### src/rtl/stochastic_adder.sv
// rtl/stochastic_adder.sv - scaled stochastic adder with registered output and per-stream ones counters
module stochastic_adder #(
    parameter int BIT_LENGTH = 128,
    parameter int CNT_W      = $clog2(BIT_LENGTH + 1)
) (
    input  logic             clk,
    input  logic             rst_n,
    input  logic             clear,
    input  logic             in_valid,
    input  logic             a,
    input  logic             b,
    input  logic             rand_bit,
    output logic             y,
    output logic             y_q,
    output logic             y_valid,
    output logic [CNT_W-1:0] bit_idx,
    output logic [CNT_W-1:0] ones_a,
    output logic [CNT_W-1:0] ones_b,
    output logic [CNT_W-1:0] ones_y,
    output logic             stream_done
);

    localparam logic [CNT_W-1:0] LAST_IDX = CNT_W'(BIT_LENGTH - 1);

    logic             w_y;
    logic             w_last;
    logic [CNT_W-1:0] w_inc_a;
    logic [CNT_W-1:0] w_inc_b;
    logic [CNT_W-1:0] w_inc_y;

    logic             r_y_q;
    logic             r_y_valid;
    logic             r_stream_done;
    logic [CNT_W-1:0] r_bit_idx;
    logic [CNT_W-1:0] r_acc_a;
    logic [CNT_W-1:0] r_acc_b;
    logic [CNT_W-1:0] r_acc_y;
    logic [CNT_W-1:0] r_ones_a;
    logic [CNT_W-1:0] r_ones_b;
    logic [CNT_W-1:0] r_ones_y;

    // Select between the two streams; halves the sum of the input probabilities.
    assign w_y     = rand_bit ? b : a;
    assign w_last  = (r_bit_idx == LAST_IDX);
    assign w_inc_a = r_acc_a + CNT_W'(a);
    assign w_inc_b = r_acc_b + CNT_W'(b);
    assign w_inc_y = r_acc_y + CNT_W'(w_y);

    // Output register, stream accumulators and completed-stream result latch.
    always_ff @(posedge clk) begin
        if (!rst_n) begin
            r_y_q         <= 1'b0;
            r_y_valid     <= 1'b0;
            r_stream_done <= 1'b0;
            r_bit_idx     <= '0;
            r_acc_a       <= '0;
            r_acc_b       <= '0;
            r_acc_y       <= '0;
            r_ones_a      <= '0;
            r_ones_b      <= '0;
            r_ones_y      <= '0;
        end else begin
            r_stream_done <= 1'b0;
            r_y_valid     <= in_valid;
            if (in_valid) begin
                r_y_q <= w_y;
            end
            if (clear) begin
                // Restart the stream; the bit presented alongside clear is dropped.
                r_bit_idx <= '0;
                r_acc_a   <= '0;
                r_acc_b   <= '0;
                r_acc_y   <= '0;
            end else if (in_valid) begin
                if (w_last) begin
                    r_ones_a      <= w_inc_a;
                    r_ones_b      <= w_inc_b;
                    r_ones_y      <= w_inc_y;
                    r_acc_a       <= '0;
                    r_acc_b       <= '0;
                    r_acc_y       <= '0;
                    r_bit_idx     <= '0;
                    r_stream_done <= 1'b1;
                end else begin
                    r_acc_a   <= w_inc_a;
                    r_acc_b   <= w_inc_b;
                    r_acc_y   <= w_inc_y;
                    r_bit_idx <= r_bit_idx + 1'b1;
                end
            end
        end
    end

    assign y           = w_y;
    assign y_q         = r_y_q;
    assign y_valid     = r_y_valid;
    assign bit_idx     = r_bit_idx;
    assign ones_a      = r_ones_a;
    assign ones_b      = r_ones_b;
    assign ones_y      = r_ones_y;
    assign stream_done = r_stream_done;

endmodule

### config.mk
export PLATFORM = ihp-sg13g2
export DESIGN_NAME = stochastic_adder
export DESIGN_NICKNAME = d
export VERILOG_FILES = /design/src/rtl/stochastic_adder.sv
export SDC_FILE = /design/constraint.sdc
export NUM_CORES = 1
export LEC_CHECK = 0
export BUFFER_PORTS_ARGS = -buffer_cell sg13g2_buf_4
export CELL_PAD_IN_SITES_DETAIL_PLACEMENT = 0
export CELL_PAD_IN_SITES_GLOBAL_PLACEMENT = 1
export CORE_MARGIN = 35
export CORE_UTILIZATION = 42
export DETAILED_ROUTE_END_ITERATION = 12
export PLACE_DENSITY_LB_ADDON = 0.05
export SYNTH_ARGS = -nofsm -noshare
export SYNTH_HDL_FRONTEND = slang
export SYNTH_SLANG_ARGS = --single-unit
### constraint.sdc
create_clock -name clk -period 1.2 [get_ports clk]
set_input_delay 0 -clock clk [delete_from_list [all_inputs] [get_ports clk]]
set_output_delay 0 -clock clk [all_outputs]
set_load 0.03 [all_outputs]
# After elaboration in Yosys (flattened, before gate mapping)
# Cells that the tools add are included.
[classes] addsub=4 n_mux=6 reduce_logical=3 n_eq_ne=1 n_bitwise=3
[ops] op="2-to-1 mux 8 bit" count=4
[ops] op="adder 8 x 1 -> 8 bit" count=3
[ops] op="adder 8 x 1 -> 8 bit, second input constant" count=1
[ops] op="equality test 8 x 7 -> 1 bit, second input constant" count=1
[ops] op="inverter 1 bit" count=3
[ops] op="AND reduction 3 bit" count=1
[ops] op="OR reduction 3 bit" count=1
[ops] op="2-to-1 mux 1 bit" count=2
[ops] op="OR reduction 2 bit" count=1
[word_totals] output_inout_bits=36 reg_bits=59 inputBits=7 wordCells=27

# Depth between registers and ports, before layout
# Gate-level depths: netlist of the first run.
[depth] word_depth=3 mapped_depth=7 ltp_nobuf=4

# Worst setup path after synthesis of the first run
# No wires, ideal clock.
[synth_path] kind="reg-to-reg" from="register r_bit_idx[0], in the netlist bit_idx[0]" to="register r_ones_b[0], in the netlist ones_b[0]" stages_incl_launch_ff=7 setup_ns=0.117 arrival_ns=1.142 period_less_slack_ns=1.260 path_slack_ns=-0.060 required_time_ns=1.083 path_cell_list="dfrbpq_1 > nand4_1 > nor4_2 > buf_8 > buf_16 > mux2_1 > and2_1"
[synth_between] elab_chain_len=2
[synth_rtl] item="start, declared" line_no="34" text="logic [CNT_W-1:0] r_bit_idx;"
[synth_rtl] item="start signal, assigned" line_no="88" text="r_bit_idx <= r_bit_idx + 1'b1;"
[synth_rtl] item="equality test 8 x 7 -> 1 bit" line_no="44" text="assign w_last = (r_bit_idx == LAST_IDX);"
[synth_rtl] item="AND reduction 3 bit (no source line)"
[synth_rtl] item="end signal, assigned" line_no="77" text="r_ones_b <= w_inc_b;"
[synth_rtl] item="end, declared" line_no="39" text="logic [CNT_W-1:0] r_ones_b;"
# No other way between the ends.
# A chain may end at the register's enable or synchronous reset.

# Worst setup path in the final report of the first run
# Ends and elaborated chain as after synthesis.

==> results of run 1 <==
## layer usage
layer   vias up  track usage  share of wire
Metal5        -            0        0.00035
Metal4        2            0         0.0047
Metal3       23      0.07943           0.50
Metal2     1272      0.09329           0.50
Metal1     1592            -              -
## critical path, stage by stage, from the launching register on
cell      delay [ns]
dfrbpq_2        0.22
nand4_1         0.18
nor4_2          0.18
buf_2           0.13
buf_8           0.09
mux2_1          0.16
and2_1          0.07
## registers in the layout (all words and copies together), names as in the netlist
| signal | count |
|---|---|
| ones_b | 8 |
| ones_y | 8 |
| r_acc_a | 8 |
| stream_done | 1 |
| r_acc_y | 8 |
| ones_a | 8 |
| r_acc_b | 8 |
| bit_idx | 8 |
| y_valid | 1 |
| y_q | 1 |
## synth_stat cells, drive strengths merged (6+ instances only)
library cell  count
nand2            17
and4              8
inv              25
a21oi            18
o21ai            17
nand3            44
dfrbpq           59
a22oi            18
and2             14
nand4            22
xor2              8
nor3              6
buf              26
mux2             11
xnor2            20
nor2             31
## final timing paths
path | start | to | slack, ns | depth (start not counted)
worst max-delay path | bit_idx[0] | ones_b[0] | 0.05 | 6
worst min-delay path | rand_bit | ones_y[6] | 0.22 | 5
worst max register to register | bit_idx[0] | ones_b[0] | 0.05 | 6
worst min register to register | r_acc_b[7] | r_acc_b[7] | 0.32 | 2
## kinds of logic after synthesis
| kind of cell | after synthesis | share of synthesized area |
|---|---|---|
| XOR/XNOR | 28 | 0.06791 |
| flip-flops | 59 | 0.4829 |
| multiplexers | 11 | 0.03335 |
| AND/OR/NAND/NOR | 159 | 0.2510 |
| other | 1 | 0.001213 |
| AO/OA/AOI/OAI | 54 | 0.08810 |
| buffers and inverters | 51 | 0.07549 |
## report_power, final
group          switching (µW)  internal (µW)
Combinational             208            155
Sequential               84.8           2810
Clock                     619           1110
Total                     913           4080
## metrics by stage
step / instance area [µm²] / total power [µW] / TNS [ns] / utilization / worst slack [ns]
floorplan: 6418 / 3165 / 0 / - / 0.01504
global placement: 7105 / 3273 / 0 / 0.5263 / 0.05803
detailed placement: 7105 / 3276 / 0 / 0.5263 / 0.009823
CTS: 7700 / 5033 / 0 / 0.5704 / 0.01307
global route: 7802 / 5171 / -0.3929 / 0.5780 / -0.04476
finish: 7802 / 4989 / 0 / 0.5780 / 0.04612
## layout make-up
type,instances,share of cell area
inverters,25,0.01744
multi-input cells,252,0.3379
flip-flops and latches,59,0.3719
clock inverters,5,0.003488
tie cells,59,0.05488
clock buffers,27,0.05953
repair buffers,105,0.1549
## timing repair
action                                  in CTS  in global routing
setup buffers                                3                  8
resized for setup                            0                 12
pin swaps                                    1                  3
endpoints found under the setup margin       1                 28
hold buffers                                 5                  0
hold endpoints to repair                    13                  0
==> flow_metrics.env, run 1 <==
export IMPL_required_ns=1.42
export IMPL_die_area_mm2=0.03586
export IMPL_hold_ws_ns=0.2188
export IMPL_critical_path_peak_fanout=8
export IMPL_period_share=0.9616
export IMPL_synth_area_leader_cell="dfrbpq_1"
export IMPL_netlist_instances=363
export IMPL_die_h_um=189.4
export IMPL_multi_input_area_mm2=0.002636
export IMPL_drv_fanout=1
export IMPL_coreArea_mm2=0.01350
export IMPL_finClkSkew_ns=0.004623
export IMPL_wl_metal4_um=54
export IMPL_initial_core_util=0.4434
export IMPL_place_congestion=0.4868
export IMPL_synth_warnings=1
export IMPL_synth_cell_types=30
export IMPL_diodes=0
export IMPL_max_cap_violations=0
export IMPL_drive_gt1_frac=0.1579
export IMPL_final_cell_mix="59 x tiehi, 53 x dfrbpq_1, 51 x buf_1, 47 x buf_4, 44 x nand3_1"
export IMPL_max_slew_margin=0.8755
export IMPL_totalWireLength_um=11400
export IMPL_fin_cells=532
export IMPL_drc=0
export IMPL_dieWidth_um=189.4
export IMPL_place_hpwl_um=8720
export IMPL_ios=43
export IMPL_dr_total_vias=2889
export IMPL_metal2_length_um=5645
export IMPL_dpl_cell_count=484
export IMPL_grt_pass1_wl_um=17900
export IMPL_rows=30
export IMPL_ir_worst_vdd_v=0.02109
export IMPL_fill_cells=768
export IMPL_clockBufferDepth=2
export IMPL_cp_data_arrival_time_ns=1.37
export IMPL_ys_top_cells_by_area="dfrbpq_1 48%, nand3_1 6.7%, xnor2_1 4.9%"
export IMPL_final_max_slew_violation_count=0
export IMPL_first_pass_iters=4
export IMPL_tightestPinTransition_ns=0.3123
export IMPL_synth_top_area_share=0.4829
export IMPL_finalHoldViolations=0
export IMPL_area_growth_syn_to_layout_pct=30.34
export IMPL_violations="fanout limit"
export IMPL_synth_ff_type="dfrbpq_1"
export IMPL_rsz0062_at_grt="true"
export IMPL_worstSkewPairLatency_ns=0.33
export IMPL_drtAntennaViolNets=0
export IMPL_hold_class="in -> reg"
export IMPL_grt_usage=0.04292
export IMPL_io_buffers=42
export IMPL_synth_seq_cells=59
export IMPL_syn_area_mm2=0.005986
export IMPL_grt_antenna_before_repair=0
export IMPL_outcome="complete, but fails checks"
export IMPL_clock_root_buffer="buf_4"
export IMPL_setup_viol_count_final=0
export IMPL_grt_max_degree=17
export IMPL_drt_iter0_drc=124
export IMPL_cts_sinks=59
export IMPL_ys_seq_area_frac=0.4829
export IMPL_grt_pass1_vias=2974
export IMPL_final_seq_area_mm2=0.002901
export IMPL_period_minus_slack_ns=1.154
export IMPL_clk_pin_slew_worst_paths_ns=0.03
export IMPL_leakage_uw=0.3940
export IMPL_worstSetupEndpointType="register"
export IMPL_start_kind="register"
export IMPL_numCtsBuffers=17
export IMPL_p_per_area_mw_per_mm2=639.5
export IMPL_via_per_inst=5.430
export IMPL_tap_cells=0
export IMPL_layout_commonest_cell="tiehi"
export IMPL_cts_max_level=4
export IMPL_crit_type="reg -> reg"
export IMPL_dr_wl_metal3_um=5690
export IMPL_cts_tree="done"
export IMPL_nNetsFinal=526
export IMPL_wl_per_cell_um=21.42
export IMPL_timing_fmax_ghz=0.8666
export IMPL_overflow=0
export IMPL_synth_avg_cell_area_um2=16.49
Note: power is estimated with default switching activity, not from simulation.
==> run 2: changes to the inputs <==
ABC_AREA = 0   (was not set)
BUFFER_PORTS_ARGS = not set   (was -buffer_cell sg13g2_buf_4)
CORE_UTILIZATION = 45   (was 42)
DONT_BUFFER_PORTS = 1   (was not set)
==> run 2 against run 1 <==
  * The run still ends with fanout limit unresolved
  * Via count decreased by 2.9%
  * Cell area decreased by 7.2%
  * Critical path depth increased by 2
  * Global-route usage increased by 0.27 points
  * Clock-buffer cell count unchanged
  * Setup slack improved by 0.024 ns
  * Combinational power increased by 2%
==> flow_metrics.env, run 2 (synthesis results as in run 1) <==
export IMPL_outcome="complete, but fails checks"
export IMPL_violations="fanout limit"
export IMPL_period_minus_slack_ns=1.130
export IMPL_layout_commonest_cell="tiehi"
export IMPL_drtAntennaViolNets=0
export IMPL_grt_antenna_before_repair=0
export IMPL_finalHoldViolations=0
export IMPL_timing_fmax_ghz=0.8848
export IMPL_dr_wl_metal3_um=5969
export IMPL_pre_cts_slack_ns=0.06578
export IMPL_crit_type="in -> reg"
export IMPL_ir_worst_vdd_v=0.007533
export IMPL_p_per_area_mw_per_mm2=688.6
export IMPL_power_uw=4988
export IMPL_cp_data_arrival_time_ns=1.35
export IMPL_worstSkewPairLatency_ns=0.33
export IMPL_cts_tree="done"
export IMPL_fin_util=0.5736
export IMPL_required_ns=1.42
export IMPL_first_pass_iters=4
export IMPL_setup_viol_count_final=0
export IMPL_drc=0
export IMPL_dr_total_vias=2806
export IMPL_fin_cells=493
export IMPL_leakage_uw=0.3669
export IMPL_grt_pass1_wl_um=17570
export IMPL_wl_per_cell_um=23.56
export IMPL_path_buf_inv=4
export IMPL_cpPeakStageDelay_ns=0.39
export IMPL_timing_final_ws_setup_ns=0.06981
export IMPL_die_h_um=185.3
export IMPL_diodes=0
export IMPL_overflow=0
export IMPL_totalWireLength_um=11620
export IMPL_grt_usage=0.04563
export IMPL_io_buffers=0
export IMPL_die_area_mm2=0.03435
export IMPL_fill_cells=709
export IMPL_area_growth_syn_to_layout_pct=21.01
export IMPL_wl_metal4_um=41
export IMPL_hold_class="in -> reg"
export IMPL_crit_family="buffers and inverters"
export IMPL_path_cells="dlygate4sd3_1 -> buf_4 -> nand4_1 -> nor4_2 -> buf_1 -> buf_8 -> mux2_1 -> and2_1"
export IMPL_tightestPinTransition_ns=0.2630
export IMPL_r2r_cells=6
export IMPL_initial_core_util=0.4740
export IMPL_clock_root_buffer="buf_4"
export IMPL_final_max_slew_violation_count=0
export IMPL_numCtsBuffers=17
export IMPL_start_kind="input port"
export IMPL_dpl_cell_count=445
export IMPL_cp_depth=8
export IMPL_worstSetupEndpointType="register"
export IMPL_drive_gt1_frac=0.08519
export IMPL_drv_fanout=1
export IMPL_ios=43
export IMPL_dieWidth_um=185.3
export IMPL_cts_sinks=59
export IMPL_critical_path_peak_fanout=8
export IMPL_grt_max_degree=27
export IMPL_via_per_inst=5.692
export IMPL_rows=29
export IMPL_finClkSkew_ns=0.007897
export IMPL_clockBufferDepth=2
export IMPL_nNetsFinal=487
export IMPL_crit_slowest_cell="dlygate4sd3_1"
export IMPL_place_hpwl_um=8295
export IMPL_clk_pin_slew_worst_paths_ns=0.03
export IMPL_coreArea_mm2=0.01263
export IMPL_metal2_length_um=5606
export IMPL_final_cell_mix="59 x tiehi, 53 x dfrbpq_1, 51 x buf_1, 44 x nand3_1, 30 x inv_1"
export IMPL_tap_cells=0
export IMPL_max_slew_margin=0.8951
export IMPL_place_congestion=0.4952
export IMPL_min_path_cells=2
export IMPL_cts_max_level=4
export IMPL_max_cap_violations=0
export IMPL_grt_pass1_vias=2806
export IMPL_drt_iter0_drc=127
export IMPL_period_share=0.9418
-- run 2: changes by cell type in the layout (fill, tap and decap cells not counted) --
| cell | before | now |
|---|---|---|
| buf_4 | 47 | 4 |
| dlygate4sd3_1 | 5 | 10 |
| buf_8 | 19 | 18 |
| nor2_1 | 30 | 29 |
| nor2_2 | 1 | 2 |
| nor2b_1 | 1 | 0 |
| nor2b_2 | 0 | 1 |
-- run 2: layer usage --
layer / share of wire / GRT usage / vias up
Metal1: - / - / 1510
Metal4: 0.0035 / 0 / 0
Metal3: 0.51 / 0.08463 / 18
Metal5: 0 / 0 / -
Metal2: 0.48 / 0.09902 / 1278
-- run 2: final timing paths --
check | endpoint | slack [ns] | startpoint
worst max-delay path | ones_b[1] | 0.07 | in_valid
worst min-delay path | y_valid | 0.12 | rst_n
worst max register to register | ones_b[1] | 0.08 | bit_idx[5]
worst min register to register | r_acc_b[7] | 0.33 | r_acc_b[7]
-- run 2: metrics by stage --
stage	setup TNS [ns]	cell area, µm²	hold slack (ns)
final	0	7243	0.1233
after global routing	-0.006872	7243	0.08422
after global placement	0	6523	0.1032
after CTS	0	7178	0.1127
after floorplan	0	6418	0.1421
after detailed placement	0	6523	0.1033
-- run 2: worst register-to-register path: cells and delay by family, from the launching register on --
kind                   cells  stage delay (ns)
buffers and inverters      2             0.25
DFF                        1             0.18
muxes                      1             0.16
and+or+nand+nor            3             0.41
-- run 2: timing repair --
item	CTS	global route
setup buffers	0	1
hold endpoints to repair	55	0
endpoints found under the setup margin	0	33
resized for setup	0	8
hold buffers	10	0
-- run 2: report_power, final --
group	switching (µW)	internal (µW)
logic	216	153
registers	78.7	2810
clock network	618	1110
-- run 2: layout make-up --
cell class,instances,area [µm²],share of cell area
Tie cell,59,428.2,0.05912
Clock inverter,5,27.22,0.003758
Timing Repair Buffer,66,642.3,0.08868
Clock buffer,27,464.5,0.06413
Sequential cell,59,2901,0.4006
Inverter,25,136.1,0.01879
Multi-Input combinational cell,252,2644,0.3650
==> run 3: changes to the inputs <==
--- a/constraint.sdc
+++ b/constraint.sdc
@@ -3,2 +3,2 @@
 set_output_delay 0 -clock clk [all_outputs]
-set_load 0.03 [all_outputs]
+set_load 0.05 [all_outputs]
==> run 3 against run 2 <==
  * The flow still finishes with violations (fanout limit)
  * Non-clock buffer count grew 2
  * Core utilization grew 0.11 points
  * Clock power is essentially flat
  * Fmax shrank 3.5%
  * Clock skew shrank 0.00057 ns
==> flow_metrics.env, run 3 (synthesis results as in run 1) <==
export IMPL_outcome="complete, but fails checks"
export IMPL_violations="fanout limit"
export IMPL_min_path_cells=5
export IMPL_nNetsFinal=489
export IMPL_place_hpwl_um=8087
export IMPL_sequentialPowerShare=0.579
export IMPL_tightestPinTransition_ns=0.3278
export IMPL_rows=29
export IMPL_fill_cells=705
export IMPL_grt_pass1_wl_um=17350
export IMPL_combPwrFrac=0.078
export IMPL_cts_max_level=4
export IMPL_first_pass_iters=4
export IMPL_grt_usage=0.04483
export IMPL_rsz0062_at_grt="true"
export IMPL_finalHoldViolations=0
export IMPL_diodes=0
export IMPL_power_uw=4980
export IMPL_drive_gt1_frac=0.08687
export IMPL_numCtsBuffers=17
export IMPL_max_slew_margin=0.8693
export IMPL_area_growth_syn_to_layout_pct=21.25
export IMPL_layout_commonest_cell="tiehi"
export IMPL_p_clk_frac=0.343
export IMPL_critical_path_peak_fanout=8
export IMPL_drtAntennaViolNets=0
export IMPL_required_ns=1.40
export IMPL_p_int_uw=4078
export IMPL_initial_core_util=0.4740
export IMPL_setup_viol_count_final=0
export IMPL_die_h_um=185.3
export IMPL_final_max_slew_violation_count=0
export IMPL_hold_class="in -> reg"
export IMPL_grt_pass1_vias=2828
export IMPL_postPlaceCellArea_mm2=0.006492
export IMPL_cpPeakStageDelay_ns=0.39
export IMPL_dpl_cell_count=442
export IMPL_min_to="r_acc_y[5]"
export IMPL_timing_fmax_ghz=0.8535
export IMPL_coreArea_mm2=0.01263
export IMPL_clockBufferDepth=2
export IMPL_crit_type="in -> reg"
export IMPL_place_congestion=0.4995
export IMPL_worstSkewPairLatency_ns=0.33
export IMPL_cts_sinks=59
export IMPL_drc=0
export IMPL_totalWireLength_um=11310
export IMPL_period_share=0.9763
export IMPL_r2r_setup_slack_ns=0.06
export IMPL_dieWidth_um=185.3
export IMPL_start_kind="input port"
export IMPL_grt_max_degree=26
export IMPL_ios=43
export IMPL_r2r_cells=6
export IMPL_cts_tree="done"
export IMPL_worstHoldStart="rst_n"
export IMPL_die_area_mm2=0.03435
export IMPL_max_cap_violations=0
export IMPL_crit_slowest_cell="dlygate4sd3_1"
export IMPL_power_switching_uw=902.2
export IMPL_clk_pin_slew_worst_paths_ns=0.03
export IMPL_path_cells="dlygate4sd3_1 -> buf_2 -> nand4_1 -> nor4_2 -> buf_4 -> buf_1 -> o21ai_1 -> a21oi_1"
export IMPL_tap_cells=0
export IMPL_wl_per_cell_um=22.85
export IMPL_dr_total_vias=2760
export IMPL_final_cell_mix="59 x tiehi, 52 x dfrbpq_1, 51 x buf_1, 44 x nand3_1, 30 x inv_1"
export IMPL_grt_antenna_before_repair=0
export IMPL_finClkSkew_ns=0.007323
export IMPL_fin_cells=495
export IMPL_reg2reg_from="bit_idx[1]"
export IMPL_period_minus_slack_ns=1.172
export IMPL_fin_area_mm2=0.007258
export IMPL_p_sw_frac=0.1812
export IMPL_cp_data_arrival_time_ns=1.37
export IMPL_drt_iter0_drc=115
export IMPL_overflow=0
export IMPL_r2r_end="ones_b[4]"
export IMPL_leakage_uw=0.3658
export IMPL_worstSetupEndpointType="register"
export IMPL_drv_fanout=1
export IMPL_via_per_inst=5.576
export IMPL_ir_worst_vdd_v=0.008494
export IMPL_fin_util=0.5747
export IMPL_clock_root_buffer="buf_4"
export IMPL_io_buffers=0
export IMPL_p_per_area_mw_per_mm2=686.2
## run 3: cell types whose count changed in the layout (fill, tap and decap cells not counted), sizes merged
cell	previous run	this run
buf	83	84
dlygate4sd3	10	11
## run 3: repair_timing
item,in CTS,in global routing
gates resized for setup,0,7
endpoints found under the hold margin,50,0
setup buffers,0,4
setup endpoints to repair,0,41
hold buffers,11,0
## run 3: worst max-delay path by stage
stage	from	endpoint	slack [ns]	cells after the start
after global routing	bit_idx[5]	ones_y[1]	-0.02	6
after CTS	in_valid	ones_y[1]	0.01	7
after global placement	bit_idx[5]	r_acc_a[4]	0.08	6
after detailed placement	bit_idx[2]	ones_y[3]	0.05	6
final	in_valid	ones_b[4]	0.03	8
after floorplan	bit_idx[1]	ones_b[0]	-0.02	6
## run 3: cell type report
type	instances	area, µm²	area share
Inverter	25	136.1	0.01875
Tie cell	59	428.2	0.05900
Timing Repair Buffer	68	658.6	0.09075
Clock buffer	27	464.5	0.06400
Sequential cell	59	2903	0.4000
Multi-Input combinational cell	252	2640	0.3637
Clock inverter	5	27.22	0.003750
## run 3: per-layer routing
metal / part of all wire / vias up / GRT usage / routed length [µm]
Metal1: - / 1511 / - / -
Metal2: 0.47 / 1209 / 0.09388 / 5270
Metal3: 0.52 / 35 / 0.08584 / 5866
Metal4: 0.014 / 5 / 0 / 160
Metal5: 0.0012 / - / 0 / 14
## run 3: per-stage QoR
step | hold WS [ns] | setup TNS (ns) | setup WS [ns]
after floorplan | 0.1421 | -0.03783 | -0.01891
after global placement | 0.1050 | 0 | 0.07742
after detailed placement | 0.1029 | 0 | 0.04802
after CTS | 0.03291 | 0 | 0.01274
after global routing | 0.04595 | -0.06810 | -0.01712
final | 0.04897 | 0 | 0.02840
## run 3: power by group through the flow
stage                     clock network (µW)  registers, µW  logic, µW
after floorplan                            0           2920        251
after global placement                     0           2910        335
after detailed placement                   0           2910        336
after CTS                               1760           2880        376
after global routing                    1860           2890        426
final                                   1710           2880        387
## run 3: critical path: cells and delay by family
| kind | cells | cell delay [ns] |
|---|---|---|
| buffers and inverters | 4 | 0.86 |
| AND/OR/NAND/NOR | 2 | 0.35 |
| AO/OA/AOI/OAI | 2 | 0.15 |
